$ cat src/rtl/dp_isa_pkg.sv
// Shared data-processing ISA definitions: opcodes, format codes, and the
// legality rule set used by both the core decoder and the encoder.
package dp_isa_pkg;

    localparam logic [3:0] OP_AND = 4'h0;
    localparam logic [3:0] OP_EOR = 4'h1;
    localparam logic [3:0] OP_SUB = 4'h2;
    localparam logic [3:0] OP_RSB = 4'h3;
    localparam logic [3:0] OP_ADD = 4'h4;
    localparam logic [3:0] OP_ADC = 4'h5;
    localparam logic [3:0] OP_SBC = 4'h6;
    localparam logic [3:0] OP_RSC = 4'h7;
    localparam logic [3:0] OP_TST = 4'h8;
    localparam logic [3:0] OP_TEQ = 4'h9;
    localparam logic [3:0] OP_CMP = 4'hA;
    localparam logic [3:0] OP_CMN = 4'hB;
    localparam logic [3:0] OP_ORR = 4'hC;
    localparam logic [3:0] OP_MOV = 4'hD;
    localparam logic [3:0] OP_BIC = 4'hE;
    localparam logic [3:0] OP_MVN = 4'hF;

    localparam logic [1:0] FMT_DP0 = 2'd0;
    localparam logic [1:0] FMT_DP1 = 2'd1;
    localparam logic [1:0] FMT_DP2 = 2'd2;
    localparam logic [1:0] FMT_RSV = 2'd3;

    localparam logic [2:0] CLASS_DP_REG = 3'b000;
    localparam logic [2:0] CLASS_DP_IMM = 3'b001;

    localparam logic [3:0] PC = 4'hF;
    localparam logic [3:0] LR = 4'hE;

    // A bundle is legal when it decodes with Und_Ins=0.
    function automatic logic dp_legal(
        input logic [1:0] fmt,
        input logic [3:0] op,
        input logic       s,
        input logic [3:0] rn,
        input logic [3:0] rd
    );
        logic exc_ret;
        logic ok;
        exc_ret = s && (rn == LR) && ((op == OP_MOV) || (op == OP_SUB));
        ok = 1'b1;
        if (fmt == FMT_RSV)              ok = 1'b0;
        if ((op[3:2] == 2'b10) && !s)    ok = 1'b0;
        if ((rd == PC) && !exc_ret)      ok = 1'b0;
        return ok;
    endfunction

endpackage

$ cat src/rtl/dp_enc_fifo.sv
// Small synchronous FIFO with occupancy count; head entry is always visible.
module dp_enc_fifo #(
    parameter int unsigned W     = 40,
    parameter int unsigned DEPTH = 2
) (
    input  logic                     clk,
    input  logic                     rst,
    input  logic                     push,
    input  logic [W-1:0]             push_data,
    input  logic                     pop,
    output logic [W-1:0]             head_data,
    output logic                     valid,
    output logic [$clog2(DEPTH):0]   count
);
    localparam int unsigned PW = $clog2(DEPTH);
    localparam int unsigned CW = PW + 1;

    logic [W-1:0]  mem [DEPTH];
    logic [PW-1:0] wr_ptr;
    logic [PW-1:0] rd_ptr;
    logic          do_push;
    logic          do_pop;

    assign do_push   = push && (count != CW'(DEPTH));
    assign do_pop    = pop && (count != '0);
    assign valid     = (count != '0);
    assign head_data = mem[rd_ptr];

    // Pointers wrap naturally because DEPTH is a power of two.
    always_ff @(posedge clk) begin
        if (rst) begin
            for (int i = 0; i < int'(DEPTH); i++) mem[i] <= '0;
            wr_ptr <= '0;
            rd_ptr <= '0;
            count  <= '0;
        end else begin
            if (do_push) begin
                mem[wr_ptr] <= push_data;
                wr_ptr      <= wr_ptr + PW'(1);
            end
            if (do_pop) rd_ptr <= rd_ptr + PW'(1);
            case ({do_push, do_pop})
                2'b10:   count <= count + CW'(1);
                2'b01:   count <= count - CW'(1);
                default: count <= count;
            endcase
        end
    end

endmodule

$ cat src/rtl/dp_instr_encoder.sv
// Packs decoded data-processing fields into ARM instruction words, drops
// illegal bundles, and queues legal words with sequential IMEM addresses.
module dp_instr_encoder
    import dp_isa_pkg::*;
#(
    parameter int unsigned ADDR_W     = 8,
    parameter int unsigned FIFO_DEPTH = 2,
    parameter int unsigned REJ_W      = 8
) (
    input  logic              clk,
    input  logic              rst,
    input  logic              base_load,
    input  logic [ADDR_W-1:0] base_addr,
    input  logic              in_valid,
    output logic              in_ready,
    input  logic [3:0]        in_cond,
    input  logic [1:0]        in_fmt,
    input  logic [3:0]        in_op,
    input  logic              in_s,
    input  logic [3:0]        in_rn,
    input  logic [3:0]        in_rd,
    input  logic [3:0]        in_rs,
    input  logic [4:0]        in_imm5,
    input  logic [1:0]        in_shift_type,
    input  logic [3:0]        in_rm,
    input  logic [11:0]       in_imm12,
    output logic              out_valid,
    input  logic              out_ready,
    output logic [31:0]       out_word,
    output logic [ADDR_W-1:0] out_addr,
    output logic              rej_pulse,
    output logic [REJ_W-1:0]  rej_count,
    output logic [ADDR_W-1:0] word_count
);
    localparam int unsigned ENTRY_W = 32 + ADDR_W;
    localparam int unsigned CNT_W   = $clog2(FIFO_DEPTH) + 1;

    logic [ADDR_W-1:0]  addr;
    logic [CNT_W-1:0]   fifo_count;
    logic [ENTRY_W-1:0] head;
    logic [31:0]        word;
    logic               accept;
    logic               legal;
    logic               push;

    assign in_ready = !rst && !base_load && (fifo_count < CNT_W'(FIFO_DEPTH));
    assign accept   = in_valid && in_ready;
    assign legal    = dp_legal(in_fmt, in_op, in_s, in_rn, in_rd);
    assign push     = accept && legal;

    // Field packing; reserved format leaves the class bits zero but is never pushed.
    always_comb begin
        word        = '0;
        word[31:28] = in_cond;
        word[24:21] = in_op;
        word[20]    = in_s;
        word[19:16] = in_rn;
        word[15:12] = in_rd;
        case (in_fmt)
            FMT_DP0: begin
                word[27:25] = CLASS_DP_REG;
                word[11:7]  = in_imm5;
                word[6:5]   = in_shift_type;
                word[4]     = 1'b0;
                word[3:0]   = in_rm;
            end
            FMT_DP1: begin
                word[27:25] = CLASS_DP_REG;
                word[11:8]  = in_rs;
                word[7]     = 1'b0;
                word[6:5]   = in_shift_type;
                word[4]     = 1'b1;
                word[3:0]   = in_rm;
            end
            FMT_DP2: begin
                word[27:25] = CLASS_DP_IMM;
                word[11:0]  = in_imm12;
            end
            default: ;
        endcase
    end

    // Address counter, statistics and reject strobe.
    always_ff @(posedge clk) begin
        if (rst) begin
            addr       <= '0;
            word_count <= '0;
            rej_count  <= '0;
            rej_pulse  <= 1'b0;
        end else begin
            rej_pulse <= accept && !legal;
            if (base_load)  addr <= base_addr;
            else if (push)  addr <= addr + ADDR_W'(1);
            if (push) word_count <= word_count + ADDR_W'(1);
            if (accept && !legal && (rej_count != '1))
                rej_count <= rej_count + REJ_W'(1);
        end
    end

    dp_enc_fifo #(
        .W     (ENTRY_W),
        .DEPTH (FIFO_DEPTH)
    ) u_fifo (
        .clk       (clk),
        .rst       (rst),
        .push      (push),
        .push_data ({word, addr}),
        .pop       (out_ready),
        .head_data (head),
        .valid     (out_valid),
        .count     (fifo_count)
    );

    assign out_word = head[ENTRY_W-1:ADDR_W];
    assign out_addr = head[ADDR_W-1:0];

endmodule

$ cat config.mk
export PLATFORM = asap7
export DESIGN_NAME = dp_instr_encoder
export DESIGN_NICKNAME = d
export VERILOG_FILES = /design/src/rtl/dp_isa_pkg.sv /design/src/rtl/dp_enc_fifo.sv /design/src/rtl/dp_instr_encoder.sv
export SDC_FILE = /design/constraint.sdc
export NUM_CORES = 1
export LEC_CHECK = 0
export BUFFER_PORTS_ARGS = -buffer_cell BUFx4_ASAP7_75t_R
export CELL_PAD_IN_SITES_DETAIL_PLACEMENT = 1
export CELL_PAD_IN_SITES_GLOBAL_PLACEMENT = 1
export CORE_ASPECT_RATIO = 1.75
export CORE_MARGIN = 0.75
export CORE_UTILIZATION = 39
export CORNER = BC
export CTS_BUF_LIST = BUFx16f_ASAP7_75t_R
export CTS_CLUSTER_DIAMETER = 15
export DETAILED_ROUTE_END_ITERATION = 12
export GPL_ROUTABILITY_DRIVEN = 1
export GPL_TIMING_DRIVEN = 0
export PLACE_DENSITY_LB_ADDON = 0.25
export SYNTH_ARGS = -nofsm -noshare
export SYNTH_HDL_FRONTEND = slang
export SYNTH_SLANG_ARGS = --single-unit
$ cat constraint.sdc
# times in ps, capacitances in fF
create_clock -name clk -period 210 [get_ports clk]
set_input_delay 42 -clock clk [delete_from_list [all_inputs] [get_ports clk]]
set_output_delay 42 -clock clk [all_outputs]
set_load 5 [all_outputs]
======== Word-level counts from Yosys, hierarchy flattened ========
Memories as Yosys holds them, arrays and structs flattened. A register that Yosys moved wholly into a read port is not among the register bits.
Cells that the tools add are included.
cells by class
  add/subtract/negate cells ............... 7
  $lt $le $gt $ge ......................... 1
  eq/ne operators ......................... 12
  multiplexer cells ....................... 18
  reduce and logical (&&, ||, !) cells .... 23
operator list
  kind                                                                 count
  38-bit 2-to-1 mux                                                    1
  38-bit OR reduction                                                  1
  12-bit case mux with 3 select lines                                  1
  8-bit by 1-bit adder with 8-bit output (second input constant)       3
  8-bit 2-to-1 mux                                                     2
  1-bit 2-to-1 mux                                                     13
  4-bit == test (second input constant)                                3
  1-bit logical AND                                                    12
  2-bit == test (second input constant)                                4
  8-bit != test (second input constant)                                1
  2-bit nonzero test                                                   3
  1-bit zero test                                                      5
  2-bit by 1-bit == test with 1-bit output (second input constant)     2
  4-bit by 2-bit == test with 1-bit output (second input constant)     1
  2-bit case mux with 2 select lines                                   1
  1-bit adder (second input constant)                                  2
  2-bit by 1-bit adder with 2-bit output (second input constant)       1
  2-bit zero test                                                      1
  2-bit less-than comparator (second input constant)                   1
  2-bit != test (second input constant)                                1
  2-bit by 1-bit subtractor with 2-bit output (second input constant)  1
  1-bit logical OR                                                     1
word-level totals
  register bits ........................... 29
  RAM bits ................................ 76
  input bits .............................. 59
  word-level logic and storage cells ...... 69
  memories ................................ 1
memory list
  memory      depth  bits a word  read ports  clocked after memory_dff  wr ports  line               source
  u_fifo.mem  2      38           1           1                         2         dp_enc_fifo.sv:18  logic [W-1:0] mem [DEPTH];

======== Depth between registers and ports, before layout ========
  depth in word-level cells ............... 13
  depth in mapped cells ................... 9
  depth with buffers taken out ............ 7

======== By module ========
Synthesis repeated with hierarchy kept, for this count alone.
unflattened totals
  cell total of the unflattened synthesis .. 586
  area total of the unflattened synthesis .. 73.104 µm²
by module, submodules not included
  module            instances  cells each  area an instance (µm²)  sequential area each (µm²)
  dp_enc_fifo       1          387         50.272                  24.786
  dp_instr_encoder  1          199         22.832                  7.290

======== Worst setup path after synthesis ========
No wires, ideal clock.
  path type ............................... input to register
  from .................................... input port in_s
  to ...................................... memory u_fifo.mem[1][17] in the netlist's numbering
  setup time .............................. 15.1 ps
  arrival ................................. 204.6 ps
  data required time ...................... 194.9 ps
  setup slack ............................. -9.7 ps
  stages on the path ...................... 9
  path through ............................ INVx1 AO32x1 OR5x1 AO21x2 NOR2x1 BUFx4f BUFx6f AO21x1 OA21x2
RTL lines
  item                line                    source
  start: declaration  dp_instr_encoder.sv:19  input logic in_s,
  end: declaration    dp_enc_fifo.sv:18

==> run metrics <==
mapped cell area 75.76 um2; Worst EP arrival 173 ps; Total Wirelength 1902 um; PD cells approximately 21000 mW/mm2; commonest non-fill, non-tap cell in the layout DFFHQNx1; RSZ-0062 raised after global routing true; synth unique cells 31; global route total overflow 0; HP Class input port to flop; fmax 4.641 GHz; Core ar. approximately 190 um2; Area contributors post-synth DFFHQNx1, OA21x2, OAI21x1; sequential area share after synthesis 0.4080; post-route minimum period about 220 ps; P_leak 0.06977 uW; M2 Wirelength 624 um; number of buffers added on ports approximately 110; pin count of the biggest net entering global routing 17; DRT iter0 DRCs 87; Post-Synthesis Cells a little under 600; global-route wire length before repair 2941 um; worst clock skew 4.470 ps; total track usage 0.09710; cts hold-fix bufs 0; worst setup margin -5.461 ps; outcome complete, but fails checks; Ports 118; relative slew slack 0.8299; post-placement cell area 91.55 um2; leading area contributor after synthesis DFFHQNx1; fraction of layout instances using a drive strength above 1 0.4688; vias 5780; Die Height 19.94 um; vias in the first global route a little under 6000; clock slew at reported path FFs 13 ps; Slew @ Worst Pin 54.42 ps; post-DP HPWL 1484 um; max-cap viol count 0; critical path type flop to output pin; htree depth 3; setup TNS -95.08 ps; Initial Util 0.3939; DIE WIDTH 12.04 um; Most used DFF post-synth DFFHQNx1; fill count about 1300; CTS Buffer Depth 2; Syn Area/Cell 0.1269 um2; M3 wire len 1100 um; DR WL/cell approximately 2.2 um; design area 98.12 um2; final hold violations 0; area of the multi-input gates 38.33 um2; post-synth top area share 0.4080; P&R area growth vs syn 29.52%; critical path launch point type flop; Clk Latency, worst-skew pair 40 ps; nets 793; n_diodes 0; Storage cell area 30.91 um2; period utilization 1.026; FF+latch count, synth between 100 and 150; clk sink count about 110; CP Data Required Time 168 ps; CP Capture Type output pin; critical path fanouts, max 8; Max IR drop VDD 0.007867 V; die footprint approximately 240 um2; final setup vio count 34; antenna viol nets, final 0; Synthesis Warnings 1; Max Slew Vio Count 0; most frequent cells in the layout DFFHQNx1, BUFx4, OA21x2; TritonCTS Buffers 9; Final Wtd Congestion around 0.56; M4 WL 101 um; Root Driver BUFx16f; DR DRC count 0; CTS tree done; DR vias/cell 6.613; violated checks setup timing; cell row count 68; DR pass1 iterations 4; Post-synth ARST share 0
cells in the mapped netlist (9+ instances only):
| cell type | number |
|---|---|
| NAND2x1 | 43 |
| XNOR2x2 | 11 |
| NOR2x1 | 9 |
| AOI21x1 | 10 |
| AND2x2 | 27 |
| AO22x1 | 10 |
| AO21x1 | 43 |
| OA21x2 | 97 |
| DFFHQNx1 | 106 |
| OR3x1 | 29 |
| BUFx2 | 34 |
| INVx1 | 71 |
| OAI21x1 | 49 |
logic make-up after synthesis:
family / after synthesis / synth area share
buffers and inverters: 117 / 0.09180
AOI/OAI and AO/OA: 220 / 0.3052
and+or+nand+nor: 140 / 0.1667
xor gates and xnor gates: 13 / 0.02771
DFF: 106 / 0.4080
other: 1 / 0.0005774
stage by stage:
step / setup WS (ps) / instances / hold slack, ps / util / total power [uW]
after global routing: -10.13 / 874 / 21.37 / 0.5102 / 2101
after global placement: -40.81 / 848 / 38.22 / 0.4760 / 1260
after CTS: -7.077 / 869 / 20.43 / 0.5057 / 2062
final: -5.461 / 874 / 23.09 / 0.5102 / 2059
after detailed placement: -42.13 / 848 / 38.32 / 0.4760 / 1264
after floorplan: -1.888 / 598 / 36.72 / - / 1119
final timing paths:
path                            slack, ps                              end                  startpoint  cells after the start
worst max-delay path                   -5                     out_word[20]                        flop                      5
worst min-delay path                   23  u_fifo.mem[1][21]$_SDFFCE_PN0P_                    in_rd[1]                      2
worst max register to register          7        rej_count[3]$_SDFFE_PP0P_   rej_count[2]$_SDFFE_PP0P_                      6
worst min register to register         39       word_count[4]$_SDFFE_PP0P_  word_count[4]$_SDFFE_PP0P_                      1
power breakdown:
part	internal [uW]	total (uW)	leakage [uW]	switching [uW]
registers	803	827	0.0174	23.9
logic	232	446	0.0486	215
clock network	481	786	0.00373	305
total	1520	2060	0.0698	543
worst max-delay path: stages, from the launching register on:
cell	delay (ps)
DFFHQNx1	47
BUFx6f	23
BUFx12f	17
NAND2x2	9
OA21x2	19
BUFx6f	14
registers in the layout (all words and copies together), names as in the netlist, named ones only:
| name | cells |
|---|---|
| u_fifo.mem | 76 |
| u_fifo.rd_ptr | 1 |
| rej_pulse | 1 |
| u_fifo.wr_ptr | 1 |
| u_fifo.count | 2 |
| word_count | 8 |
| rej_count | 8 |
| addr | 8 |
area by class of cell:
type	instances	area share
buffer	45	0.04413
clock buffer	11	0.03596
clock inverter	4	0.002526
inverter	72	0.03343
multi-input combinational	373	0.3906
sequential	106	0.3150
tap	136	0.04042
tie	2	0.0008915
timing repair buffer	125	0.1370
repair_timing:
action,in CTS,in global routing
cloned,1,0
setup buffers,5,5
setup endpoints to repair,39,72
pin swaps,0,2
gates resized for setup,56,8
routing by layer:
layer,track usage,vias to the layer above,part of all wire
M1,-,2262,-
M2,0.1711,3183,0.33
M3,0.2402,254,0.58
M4,0.02182,81,0.053
M5,0.03025,0,0.039
M6,0,0,0
M7,0,-,0
Power figures use the tool's default switching activity.
